===== src/rtl/alu_defs.sv =====
// Shared ALU datapath definitions.
//   CLA_GROUP_W : width of one carry-lookahead group
//   group_count : number of lookahead groups for a given operand width
//   FLAG_*      : bit positions inside the registered result flag vector
package alu_defs;

  localparam int unsigned CLA_GROUP_W = 4;

  localparam int unsigned FLAG_CO   = 0;
  localparam int unsigned FLAG_OFL  = 1;
  localparam int unsigned FLAG_ZERO = 2;
  localparam int unsigned FLAG_W    = 3;

  function automatic int unsigned group_count(input int unsigned width);
    return width / CLA_GROUP_W;
  endfunction

endpackage


===== src/rtl/cla_group4.sv =====
// 4-bit carry-lookahead slice.
// Ports:
//   a, b : 4-bit operand slices
//   ci   : carry into bit 0 of the slice
//   s    : 4-bit sum
//   p, g : group propagate / generate for the second-level lookahead
module cla_group4 (
  input  logic [3:0] a,
  input  logic [3:0] b,
  input  logic       ci,
  output logic [3:0] s,
  output logic       p,
  output logic       g
);

  logic [3:0] pb;
  logic [3:0] gb;
  logic [3:0] c;

  always_comb begin
    pb   = a ^ b;
    gb   = a & b;
    c[0] = ci;
    c[1] = gb[0] | (pb[0] & ci);
    c[2] = gb[1] | (pb[1] & gb[0]) | (pb[1] & pb[0] & ci);
    c[3] = gb[2] | (pb[2] & gb[1]) | (pb[2] & pb[1] & gb[0]) | (pb[2] & pb[1] & pb[0] & ci);
    s    = pb ^ c;
    p    = &pb;
    g    = gb[3] | (pb[3] & gb[2]) | (pb[3] & pb[2] & gb[1]) | (pb[3] & pb[2] & pb[1] & gb[0]);
  end

endmodule


===== src/rtl/pipe_cla_add.sv =====
// Pipelined carry-lookahead adder with valid/ready handshake.
// WIDTH bits are split into 4-bit groups; STAGES slices of groups are evaluated one per
// cycle, with the inter-slice carry, the not-yet-used operand bits and the finished low sum
// bits registered at every slice boundary. The final slice feeds one output register that
// holds Sum and the CO/Ofl/Zero flags together.
// Optional: define PIPE_CLA_SUB_EN to add the Sub input (Sum = A - B, CI ignored).
// Ports:
//   clk, rst_n          : clock, asynchronous active-low reset
//   in_valid, in_ready  : input handshake (in_ready = pipeline may advance)
//   A, B, CI            : operands and carry-in
//   Sub                 : subtract select (PIPE_CLA_SUB_EN only)
//   out_valid, out_ready: output handshake
//   Sum, CO, Ofl, Zero  : result and flags
module pipe_cla_add
  import alu_defs::*;
#(
  parameter int unsigned WIDTH  = 16,
  parameter int unsigned STAGES = 2
) (
  input  logic             clk,
  input  logic             rst_n,
  input  logic             in_valid,
  output logic             in_ready,
  input  logic [WIDTH-1:0] A,
  input  logic [WIDTH-1:0] B,
  input  logic             CI,
`ifdef PIPE_CLA_SUB_EN
  input  logic             Sub,
`endif
  output logic             out_valid,
  input  logic             out_ready,
  output logic [WIDTH-1:0] Sum,
  output logic             CO,
  output logic             Ofl,
  output logic             Zero
);

  localparam int unsigned NumGroups = group_count(WIDTH);
  localparam int unsigned Gps       = NumGroups / STAGES;
  localparam int unsigned Sw        = Gps * CLA_GROUP_W;

  logic             advance;
  logic [WIDTH-1:0] b_eff;
  logic             cin_eff;

  // Every register moves together; a stalled output freezes the whole pipe, bubbles included.
  assign advance  = !out_valid || out_ready;
  assign in_ready = advance;

`ifdef PIPE_CLA_SUB_EN
  assign b_eff   = Sub ? ~B : B;
  assign cin_eff = Sub ? 1'b1 : CI;
`else
  assign b_eff   = B;
  assign cin_eff = CI;
`endif

  // Stage k consumes the low Sw bits of the operand bits still pending.
  for (genvar k = 0; k < STAGES; k++) begin : g_stg
    localparam int unsigned RemW  = WIDTH - k * Sw;
    localparam int unsigned DoneW = (k + 1) * Sw;

    logic [RemW-1:0]  a_in;
    logic [RemW-1:0]  b_in;
    logic             cin;
    logic             v_in;
    logic [Gps-1:0]   gp;
    logic [Gps-1:0]   gg;
    logic [Gps:0]     gc;
    logic [Sw-1:0]    s_slice;
    logic [DoneW-1:0] s_acc;

    if (k == 0) begin : g_head
      assign a_in  = A;
      assign b_in  = b_eff;
      assign cin   = cin_eff;
      assign v_in  = in_valid;
      assign s_acc = s_slice;
    end else begin : g_tail
      assign a_in  = g_bnd[k-1].a_q;
      assign b_in  = g_bnd[k-1].b_q;
      assign cin   = g_bnd[k-1].c_q;
      assign v_in  = g_bnd[k-1].v_q;
      assign s_acc = {s_slice, g_bnd[k-1].s_q};
    end

    for (genvar j = 0; j < Gps; j++) begin : g_grp
      cla_group4 u_grp (
        .a  (a_in[j*CLA_GROUP_W +: CLA_GROUP_W]),
        .b  (b_in[j*CLA_GROUP_W +: CLA_GROUP_W]),
        .ci (gc[j]),
        .s  (s_slice[j*CLA_GROUP_W +: CLA_GROUP_W]),
        .p  (gp[j]),
        .g  (gg[j])
      );
    end

    // Second-level lookahead: each group carry is a flat OR of generate/propagate paths.
    assign gc[0] = cin;
    for (genvar i = 0; i < Gps; i++) begin : g_la
      logic [i+1:0] terms;
      assign terms[0] = cin & (&gp[i:0]);
      for (genvar j = 0; j <= i; j++) begin : g_t
        if (j == i) begin : g_own
          assign terms[j+1] = gg[j];
        end else begin : g_prop
          assign terms[j+1] = gg[j] & (&gp[i:j+1]);
        end
      end
      assign gc[i+1] = |terms;
    end
  end

  // Boundary registers between stage k and stage k+1.
  for (genvar k = 0; k < STAGES - 1; k++) begin : g_bnd
    localparam int unsigned RemW  = WIDTH - k * Sw;
    localparam int unsigned HiW   = WIDTH - (k + 1) * Sw;
    localparam int unsigned DoneW = (k + 1) * Sw;

    logic [HiW-1:0]   a_q;
    logic [HiW-1:0]   b_q;
    logic [DoneW-1:0] s_q;
    logic             c_q;
    logic             v_q;

    always_ff @(posedge clk or negedge rst_n) begin
      if (!rst_n) begin
        a_q <= '0;
        b_q <= '0;
        s_q <= '0;
        c_q <= 1'b0;
        v_q <= 1'b0;
      end else if (advance) begin
        a_q <= g_stg[k].a_in[RemW-1:Sw];
        b_q <= g_stg[k].b_in[RemW-1:Sw];
        s_q <= g_stg[k].s_acc;
        c_q <= g_stg[k].gc[Gps];
        v_q <= g_stg[k].v_in;
      end
    end
  end

  logic [WIDTH-1:0]  sum_fin;
  logic              a_msb;
  logic              b_msb;
  logic [FLAG_W-1:0] flags_d;
  logic [FLAG_W-1:0] flags_q;
  logic [WIDTH-1:0]  sum_q;
  logic              valid_q;

  assign sum_fin = g_stg[STAGES-1].s_acc;
  assign a_msb   = g_stg[STAGES-1].a_in[Sw-1];
  assign b_msb   = g_stg[STAGES-1].b_in[Sw-1];

  always_comb begin
    flags_d            = '0;
    flags_d[FLAG_CO]   = g_stg[STAGES-1].gc[Gps];
    // b_msb is the effective operand, so subtraction overflow falls out of the same rule.
    flags_d[FLAG_OFL]  = (a_msb == b_msb) && (sum_fin[WIDTH-1] != a_msb);
    flags_d[FLAG_ZERO] = (sum_fin == '0);
  end

  always_ff @(posedge clk or negedge rst_n) begin
    if (!rst_n) begin
      valid_q <= 1'b0;
      sum_q   <= '0;
      flags_q <= '0;
    end else if (advance) begin
      valid_q <= g_stg[STAGES-1].v_in;
      sum_q   <= sum_fin;
      flags_q <= flags_d;
    end
  end

  assign out_valid = valid_q;
  assign Sum       = sum_q;
  assign CO        = flags_q[FLAG_CO];
  assign Ofl       = flags_q[FLAG_OFL];
  assign Zero      = flags_q[FLAG_ZERO];

endmodule

===== config.mk =====
export PLATFORM = asap7
export DESIGN_NAME = pipe_cla_add
export DESIGN_NICKNAME = d
export VERILOG_FILES = /design/src/rtl/alu_defs.sv /design/src/rtl/cla_group4.sv /design/src/rtl/pipe_cla_add.sv
export SDC_FILE = /design/constraint.sdc
export NUM_CORES = 1
export LEC_CHECK = 0
export BUFFER_PORTS_ARGS = -buffer_cell BUFx2_ASAP7_75t_R
export CORE_ASPECT_RATIO = 1.25
export CORE_MARGIN = 1
export CORE_UTILIZATION = 55
export CORNER = WC
export DETAILED_ROUTE_END_ITERATION = 16
export GPL_ROUTABILITY_DRIVEN = 0
export PLACE_DENSITY = 0.9
export SYNTH_ARGS = -nofsm -noshare
export SYNTH_HDL_FRONTEND = slang
export SYNTH_SLANG_ARGS = --single-unit

===== constraint.sdc =====
# times in ps, capacitances in fF
create_clock -name clk -period 680 [get_ports clk]
set_input_delay 68 -clock clk [delete_from_list [all_inputs] [get_ports clk]]
set_output_delay 68 -clock clk [all_outputs]
set_load 10 [all_outputs]

==> results of run 1 <==
-- routing by layer --
| metal | wire length [µm] | track usage (%) |
|---|---|---|
| M7 | 0 | 0 |
| M6 | 0 | 0 |
| M5 | 35 | 3.72 |
| M4 | 65 | 2.25 |
| M3 | 304 | 15.5 |
| M2 | 191 | 15.5 |
-- through the flow --
step           util (%)  cells
3_3_place_gp       69.1    411
6_report           70.7    422
2_1_floorplan         -    293
4_1_cts            70.4    419
5_1_grt            70.7    422
3_5_place_dp       69.1    411
-- worst paths after layout --
path / from / to / cells after the start
worst max-delay path: g_bnd[0].b_q[2]$_DFFE_PN0P_ / flags_q[2]$_DFFE_PN0P_ / 8
worst min-delay path: B[8] / g_bnd[0].b_q[0]$_DFFE_PN0P_ / 2
worst max register to register: g_bnd[0].b_q[2]$_DFFE_PN0P_ / flags_q[2]$_DFFE_PN0P_ / 8
worst min register to register: Sum[0]$_DFFE_PN0P_ / Sum[0]$_DFFE_PN0P_ / 1
max in group asynchronous: rst_n / Sum[9]$_DFFE_PN0P_ / 2
min in group asynchronous: rst_n / Sum[4]$_DFFE_PN0P_ / 1
-- sequential cells by signal, indices dropped and copies added (netlist names) --
name,count
Sum,16
flags_q,3
g_bnd.a_q,8
g_bnd.b_q,8
g_bnd.c_q,1
g_bnd.s_q,8
g_bnd.v_q,1
out_valid,1
-- cells in the mapped netlist, types with 2 or more instances --
| cell | instances |
|---|---|
| DFFASRHQNx1 | 46 |
| INVx1 | 33 |
| AO21x1 | 31 |
| NOR2x1 | 25 |
| AND2x2 | 15 |
| MAJx2 | 14 |
| NAND2x1 | 14 |
| OA21x2 | 13 |
| XNOR2x2 | 13 |
| BUFx2 | 9 |
| XOR2x2 | 9 |
| FAx1 | 6 |
| AOI21x1 | 4 |
| AND3x1 | 3 |
| OR2x2 | 2 |
-- worst max-delay path, delay by kind of cell, from the launching register on --
family | cells | cell delay [ps]
simple gates | 4 | 159
flops | 1 | 134
fa+ha+maj | 1 | 88
compound gates | 2 | 75
xor+xnor | 1 | 60
-- repair_timing --
action / 4_1_cts / 5_1_grt
setup buffers: 0 / 0
hold buffers: 0 / 3
resized for setup: 0 / 0
endpoints found under the hold margin: 0 / 3
-- report_power, final --
| group | internal, mW | switching (mW) |
|---|---|---|
| clock | 0.0175 | 0.0183 |
| combinational | 0.0455 | 0.0736 |
| sequential | 0.0760 | 0.0102 |
| total | 0.139 | 0.102 |
-- cells by family (layout without fill, tap and decap cells) --
| family | Yosys count | in the layout | synth area share, % |
|---|---|---|---|
| AO/OA/AOI/OAI | 53 | 53 | 14.3 |
| XOR/XNOR | 23 | 23 | 9.89 |
| adder cells (fa/ha/maj) | 20 | 20 | 8.17 |
| buffers and inverters | 42 | 105 | 5.61 |
| flip-flops | 46 | 46 | 46.6 |
| other | 1 | 46 | 0.117 |
| AND/OR/NAND/NOR | 63 | 63 | 15.4 |
-- area by class of cell --
class                      instances  area (µm²)  area share (%)
timing repair buffer              64        4.68            10.1
clock buffer                       8       0.889            1.92
sequential                        46        17.4            37.7
tap                               66        1.92            4.16
inverter                          33        1.47            3.18
tie                               46        2.01            4.35
multi-input combinational        159        17.9            38.6
-- layout by cell type, fill, tap and decap left out --
| master | n |
|---|---|
| NAND2x1 | 14 |
| DFFASRHQNx1 | 46 |
| BUFx2 | 68 |
| BUFx3 | 1 |
| AO31x2 | 1 |
| BUFx8 | 3 |
| OA31x2 | 1 |
| INVx1 | 32 |
| NOR2x1 | 25 |
| OAI21x1 | 1 |
| OA21x2 | 13 |
| FAx1 | 6 |
| AOI21x1 | 4 |
| INVx3 | 1 |
| AO21x1 | 31 |
| AO221x2 | 1 |
| NOR3x2 | 1 |
| XNOR2x2 | 13 |
| AND2x2 | 15 |
| OR3x1 | 1 |
| OR2x2 | 2 |
| XOR2x2 | 9 |
| OA211x2 | 1 |
| TIEHIx1 | 46 |
| AND4x1 | 1 |
| MAJx2 | 14 |
| XNOR2x1 | 1 |
| AND5x1 | 1 |
| AND3x1 | 3 |
==> out/metrics.yaml, run 1 <==
status:
  status: "finished, final reports clean"
routing:
  vias_per_cell: 5.72
  drt-initial-drc-count: 30
  post_drt_wl_per_cell_um: 1.41
  wl_um: 597
  vias: 2415
  first_pass_iters: 4
  postRouteAntennaNets: 0
  drc_errors: 0
sta:
  finalMaxSlewViolations: 0
  layout_min_cycle_time_ps: 540
  finalHoldViolCount: 0
  period_share_pct: 79.5
  final.setup_skew_ps: 9.01
  clock.fmax_mhz: 1850
  finalSetupViolations: 0
  fin_ws_ps: 140
  max_slew.worst_pin.slew_ps: 194
  hold_slack_ps: 7.00
  slew_headroom_pct: 39.5
  rsz0062_at_grt: "no"
  setup_tns_ps: 0
layout:
  final_cell_area_um2: 46.3
  drive_gt1_share_pct: 40.4
  n_antenna_cell: 0
  fillers: 357
  syn_to_final_growth_pct: 23.6
  fin_nets: 398
yosys:
  synthCells: 248
  synth_top_area_share_pct: 46.6
  ys_types: 26
  ys_seq_area_share_pct: 46.6
  synth_area_per_cell_um2: 0.151
  syn_area_um2: 37.5
  ys.flop_type: "DFFASRHQNx1"
  ys_warn_count: 1
  yosys.area.top_type: "DFFASRHQNx1"
  synthArstFlopShare_pct: 100
  ys_seq_elements: 46
  ys_top_cells_by_area: "DFFASRHQNx1 47%, AO21x1 7.2%, NOR2x1 5.8%"
worst_setup_path:
  path_cells: "XOR2x2 > NAND2x1 > OA21x2 > FAx1 > NOR2x1 > AND5x1 > AND3x1 > AO31x2"
  critPathKind: "reg -> reg"
  cp_max_fo: 4
  critPathArrivalTime_ps: 596
  r2r_setup_slack_ps: 140
  end_kind: "flip-flop"
  critPathLaunchType: "flip-flop"
  slowest_stage: "DFFASRHQNx1"
  slowest_delay_ps: 134
  cp.required_ps: 736
cts:
  clock-sinks: 46
  cts_max_level: 2
  clk_latency_ps: 80
  root_buffer: "BUFx2"
  cts-buffers-inserted: 5
  clk_path_buf_depth: 2
  clk_transition_reported_paths_ps: 58
  cts_tree: "built"
job:
  cap_viol_max_count: 0
pwr:
  p_leak_nw: 395
  peakVddDrop_mv: 1.40
  finalPower_uw: 242
  p_per_area_nw_per_um2: 5220
placed_design:
  numPortBuffers: 57
  hpwl_um: 482
  dpl-instance-area_um2: 45.2
  dp_slack_ps: 146
floorplan:
  die_w_um: 9.38
  die_h_um: 11.2
  num_rows: 33
  die-area_um2: 105
  coreArea_um2: 65.4
  pin_count: 58
  start_util_pct: 57.2
global_route:
  grt_overflow: 0
  grt_usage_pct: 7.53
  grt_pass1_vias: 2429
  grt_max_degree: 36
  grt_pass1_wl_um: 1040
worst_hold_path:
  worstHoldPathType: "in -> reg"
Power figures use the tool's default switching activity.
==> run 2: changes to the inputs <==
clock period = 530 ps   (was 680 ps; I/O delays follow)
==> out/metrics.yaml, run 2 (synthesis results as in run 1) <==
pwr:
  p_per_area_nw_per_um2: 6410  # +23%
  peakVddDrop_mv: 1.77  # +27%
  p_leak_nw: 411  # +4.1%
worst_setup_path:
  critPathArrivalTime_ps: 578  # -18 ps
  cp_max_fo: 2  # -2
  cp.required_ps: 588  # -148 ps
  end_kind: "flip-flop"
  critPathLaunchType: "flip-flop"
  critPathKind: "reg -> reg"
worst_hold_path:
  worstHoldPathType: "in -> async"
routing:
  wl_m4_um: 65  # unchanged
  wl_m2_um: 194  # +1.6%
  wl_um: 622  # +4.2%
  drt-initial-drc-count: 50  # +67%
  vias_per_cell: 5.67  # -0.93%
  vias: 2506  # +3.8%
  drc_errors: 0  # unchanged
  first_pass_iters: 2  # -2
  postRouteAntennaNets: 0  # unchanged
  m3_length_um: 323  # +6.3%
  post_drt_wl_per_cell_um: 1.41  # -0.53%
layout:
  drive_gt1_share_pct: 43.6  # +3.2 points
  syn_to_final_growth_pct: 27.2
  fillers: 316  # -11%
  fin_nets: 419  # +5.3%
  largest_register_ffs: 16  # unchanged
  n_antenna_cell: 0  # unchanged
  layout_common_cells: "87 x BUFx2, 46 x DFFASRHQNx1, 46 x TIEHIx1, 32 x INVx1, 31 x AO21x1"
  mostFrequentLayoutCell: "BUFx2"
sta:
  setup_tns_ps: 0  # unchanged
  period_share_pct: 98.2  # +19 points
  layout_min_cycle_time_ps: 520  # -20.0 ps
  clock.fmax_mhz: 1920  # +3.8%
  final.setup_skew_ps: 9.11  # +0.103 ps
  finalMaxSlewViolations: 0  # unchanged
  slew_headroom_pct: 28.3  # -11 points
  finalSetupViolations: 0  # unchanged
  finalHoldViolCount: 0  # unchanged
  max_slew.worst_pin.slew_ps: 229  # +35.8 ps
  rsz0062_at_grt: "yes"
  hold_slack_ps: 3.67  # -3.33 ps
cts:
  cts_tree: "built"
  cts-buffers-inserted: 5  # unchanged
  clk_path_buf_depth: 2  # unchanged
  cts_max_level: 2  # unchanged
  root_buffer: "BUFx2"
  clk_latency_ps: 82  # +2 ps
  clk_transition_reported_paths_ps: 60  # +2 ps
  clock-sinks: 46  # unchanged
floorplan:
  pin_count: 58  # unchanged
  die_h_um: 11.2  # unchanged
  start_util_pct: 57.2  # unchanged
  coreArea_um2: 65.4  # unchanged
  die-area_um2: 105  # unchanged
  die_w_um: 9.38  # unchanged
  num_rows: 33  # unchanged
placed_design:
  hpwl_um: 493  # +2.1%
  numPortBuffers: 57  # unchanged
global_route:
  grt_pass1_vias: 2523  # +3.9%
  grt_usage_pct: 7.71  # +0.18 points
  grt_max_degree: 35  # -2.8%
  grt_overflow: 0  # unchanged
  grt_pass1_wl_um: 1050  # +0.48%
status:
  status: "finished, final reports clean"
job:
  cap_viol_max_count: 0  # unchanged
-- run 2: path summary, 6_finish.rpt --
path | startpoint | endpoint | slack, ps | cells past startpoint
max in group asynchronous | rst_n | g_bnd[0].b_q[4]$_DFFE_PN0P_ | 367 | 2
worst max register to register | g_bnd[0].c_q$_DFFE_PN0P_ | flags_q[2]$_DFFE_PN0P_ | 10 | 8
worst min register to register | g_bnd[0].v_q$_DFFE_PN0P_ | out_valid$_DFFE_PN0P_ | 82 | 1
worst min-delay path | rst_n | g_bnd[0].s_q[1]$_DFFE_PN0P_ | 4 | 1
worst max-delay path | g_bnd[0].c_q$_DFFE_PN0P_ | flags_q[2]$_DFFE_PN0P_ | 10 | 8
min in group clk | in_valid | g_bnd[0].v_q$_DFFE_PN0P_ | 15 | 3
-- run 2: stage by stage --
step / utilization [%] / setup slack [ps] / total power [mW] / cell area [µm²] / instances
CTS: 72.7 / 0.673 / 0.306 / 47.5 / 441
finish: 72.8 / 9.55 / 0.305 / 47.6 / 442
detailed placement: 69.8 / 6.55 / 0.268 / 45.7 / 417
global placement: 69.8 / 16.1 / 0.266 / 45.7 / 417
floorplan: - / 16.0 / 0.238 / 39.4 / 293
global route: 72.8 / -3.06 / 0.315 / 47.6 / 442
-- run 2: where the power goes --
part           switching [mW]  total (mW)  internal, mW
sequential             0.0126       0.110        0.0976
combinational          0.0957       0.157        0.0614
clock                  0.0244      0.0376        0.0132
total                   0.133       0.305         0.172
-- run 2: layout make-up --
type | count | area [µm²] | area share [%]
tie cells | 46 | 2.01 | 4.22
well taps | 66 | 1.92 | 4.04
clock buffers | 6 | 0.539 | 1.13
multi-input cells | 159 | 17.9 | 37.5
flip-flops and latches | 46 | 17.4 | 36.6
repair buffers | 85 | 6.30 | 13.2
clock inverters | 1 | 0.0729 | 0.153
inverters | 33 | 1.47 | 3.09
-- run 2: critical path, cell delays in order, from the launching register on --
cell and delay, ps:
DFFASRHQNx1 111, MAJx2 54, MAJx2 44, OA21x2 40, FAx1 88, NOR2x1 24
AND5x1 61, AND3x1 42, AO31x2 32
-- run 2: what timing repair did --
| item | in CTS | in global routing |
|---|---|---|
| setup buffers | 0 | 1 |
| hold endpoints to repair | 17 | 0 |
| gates resized for setup | 0 | 1 |
| hold buffers | 17 | 0 |
| setup endpoints to repair | 0 | 1 |
-- run 2: per-layer routing --
metal  up-vias  GRT usage [%]  part of all wire, %
M6           0              0                    0
M5           0           3.85                  6.1
M2        1356           15.0                   31
M4          33           2.60                   10
M3         140           16.3                   52
M1         977              -                    -
M7           -              0                    0
==> run 3: changes to the inputs <==
clock period = 660 ps   (was 530 ps; I/O delays follow)
==> out/metrics.yaml, run 3 (synthesis results as in run 1) <==
status:
  status: "finished, final reports clean"
cts:
  cts_tree: "built"
  clk_path_buf_depth: 2  # unchanged
  cts-buffers-inserted: 5  # unchanged
  root_buffer: "BUFx2"
  clk_latency_ps: 82  # about the same
  cts_max_level: 2  # unchanged
  cts_resized: 0  # unchanged
  clock-sinks: 46  # unchanged
  clk_transition_reported_paths_ps: 59  # about the same
worst_setup_path:
  end_kind: "flip-flop"
  slowest_delay_ps: 135  # +24 ps
  critPathLaunchType: "flip-flop"
  cp.required_ps: 718  # +130 ps
  path_cells: "XOR2x2 > NAND2x1 > OA21x2 > FAx1 > NOR2x1 > AND5x1 > AND3x1 > AO31x2"
  cp_max_fo: 4  # +2
  r2r-end: "flags_q[2]$_DFFE_PN0P_"
  timing.critical_path.to: "flags_q[2]$_DFFE_PN0P_"
  r2r_setup_slack_ps: 113  # +104 ps
  crit_start: "g_bnd[0].b_q[2]$_DFFE_PN0P_"
  slowest_stage: "DFFASRHQNx1"
  critPathKind: "reg -> reg"
  r2r_start: "g_bnd[0].b_q[2]$_DFFE_PN0P_"
  critPathArrivalTime_ps: 605  # +27 ps
  worst-r2r-cell-count: 8  # unchanged
placed_design:
  dp_slack_ps: 123  # +116 ps
  dp.cells: 411  # -1.4%
  numPortBuffers: 57  # unchanged
  hpwl_um: 492  # -0.20%
  dpl-instance-area_um2: 45.2  # -1.1%
routing:
  vias: 2464  # -1.7%
  post_drt_wl_per_cell_um: 1.41  # about the same
  first_pass_iters: 4  # +2
  postRouteAntennaNets: 0  # unchanged
  vias_per_cell: 5.65  # -0.32%
  drt-initial-drc-count: 19  # -62%
  wl_um: 614  # -1.3%
  drc_errors: 0  # unchanged
pwr:
  finalPower_uw: 250  # -18%
  seqPwrFrac_pct: 35.6  # -0.5 points
  peakVddDrop_mv: 1.38  # -22%
  comb_power_share_pct: 49.5  # -2.1 points
  p_int_uw: 144  # -16%
  power_switching_uw: 106  # -20%
  switching_share_pct: 42.3  # -1.2 points
  p_per_area_nw_per_um2: 5290  # -17%
  power_frac_clock_pct: 14.8  # +2.5 points
  p_leak_nw: 408  # -0.76%
floorplan:
  die_w_um: 9.38  # unchanged
  start_util_pct: 57.2  # unchanged
  coreArea_um2: 65.4  # unchanged
  pin_count: 58  # unchanged
  die_h_um: 11.2  # unchanged
  die-area_um2: 105  # unchanged
  num_rows: 33  # unchanged
layout:
  multi_input_area_um2: 17.9  # unchanged
  final_cell_area_um2: 47.3  # -0.67%
  n_antenna_cell: 0  # unchanged
  fillers: 318  # +0.63%
  final_cell_count_no_fill: 436  # -1.4%
  fin_util_pct: 72.3  # -0.49 points
  syn_to_final_growth_pct: 26.3
  largest_register_ffs: 16  # unchanged
  register_area_um2: 17.4  # unchanged
  drive_gt1_share_pct: 42.7  # -0.91 points
  fin_nets: 412  # -1.7%
  layout_common_cells: "82 x BUFx2, 46 x DFFASRHQNx1, 46 x TIEHIx1, 32 x INVx1, 31 x AO21x1"
  mostFrequentLayoutCell: "BUFx2"
global_route:
  use_m2_pct: 16.1  # +1.1 points
  grt_pass1_wl_um: 1070  # +1.7%
  busiest_layer: "M3"
  grt_pass1_vias: 2472  # -2.0%
  grt_use_m4_pct: 2.80  # +0.19 points
  grt_max_degree: 34  # -2.9%
  grt_overflow: 0  # unchanged
  use_m3_pct: 16.2  # -0.15 points
  grt_usage_pct: 7.95  # +0.23 points
sta:
  clock.fmax_mhz: 1830  # -4.8%
  max_slew.worst_pin.slew_ps: 194  # -35.7 ps
  period_share_pct: 82.9  # -15 points
  finalHoldViolCount: 0  # unchanged
  fin_ws_ps: 113  # +104 ps
  finalMaxSlewViolations: 0  # unchanged
  hold_slack_ps: 5.87  # +2.21 ps
  finalSetupViolations: 0  # unchanged
  rsz0062_at_grt: "no"
  setup_tns_ps: 0  # unchanged
  layout_min_cycle_time_ps: 547  # +26.5 ps
  final.setup_skew_ps: 8.59  # -0.527 ps
  slew_headroom_pct: 39.4  # +11 points
worst_hold_path:
  worstHoldPathType: "in -> async"
job:
  cap_viol_max_count: 0  # unchanged
-- run 3: cell count changes in the layout (fill, tap and decap cells not counted), sizes merged --
cell	previous run	this run
BUF	91	86
INV	34	33
-- run 3: worst max-delay path: cells and delay by family, from the launching register on --
kind / cells / cell delay, ps
AOI/OAI and AO/OA: 2 / 77
xor gates and xnor gates: 1 / 61
adders and majority gates: 1 / 88
DFF: 1 / 135
and+or+nand+nor: 4 / 162
-- run 3: power groups by stage --
stage | clock network, mW | registers (mW) | logic [mW]
after floorplan | 0 | 0.0895 | 0.102
after global placement | 0 | 0.0904 | 0.122
after detailed placement | 0 | 0.0910 | 0.123
after CTS | 0.0375 | 0.0893 | 0.124
after global routing | 0.0397 | 0.0903 | 0.129
final | 0.0371 | 0.0891 | 0.124
-- run 3: how the worst min path moves through the flow --
stage                        startpoint                           to  slack (ps)  cells after the start
2_1_floorplan                     rst_n           Sum[0]$_DFFE_PN0P_          38                      0
3_3_place_gp   g_bnd[0].v_q$_DFFE_PN0P_        out_valid$_DFFE_PN0P_          83                      1
3_5_place_dp         Sum[0]$_DFFE_PN0P_           Sum[0]$_DFFE_PN0P_          85                      1
4_1_cts                            B[9]  g_bnd[0].b_q[1]$_DFFE_PN0P_       0.001                      2
5_1_grt                           rst_n           Sum[3]$_DFFE_PN0P_           8                      1
6_report                          rst_n     g_bnd[0].v_q$_DFFE_PN0P_           6                      1
-- run 3: layer usage --
metal,routed length (µm),up-vias
M4,60,36
M7,0,-
M2,203,1326
M1,-,964
M6,0,0
M5,31,0
M3,318,138
-- run 3: repair_timing --
action	4_1_cts	5_1_grt
hold endpoints to repair	4	13
setup buffers	0	0
hold buffers	4	13
-- run 3: layout make-up --
type                    count  share of cell area, %
multi-input cells         159                   37.8
inverters                  33                   3.11
repair buffers             78                   12.0
well taps                  66                   4.07
tie cells                  46                   4.25
clock buffers               8                   1.88
flip-flops and latches     46                   36.9
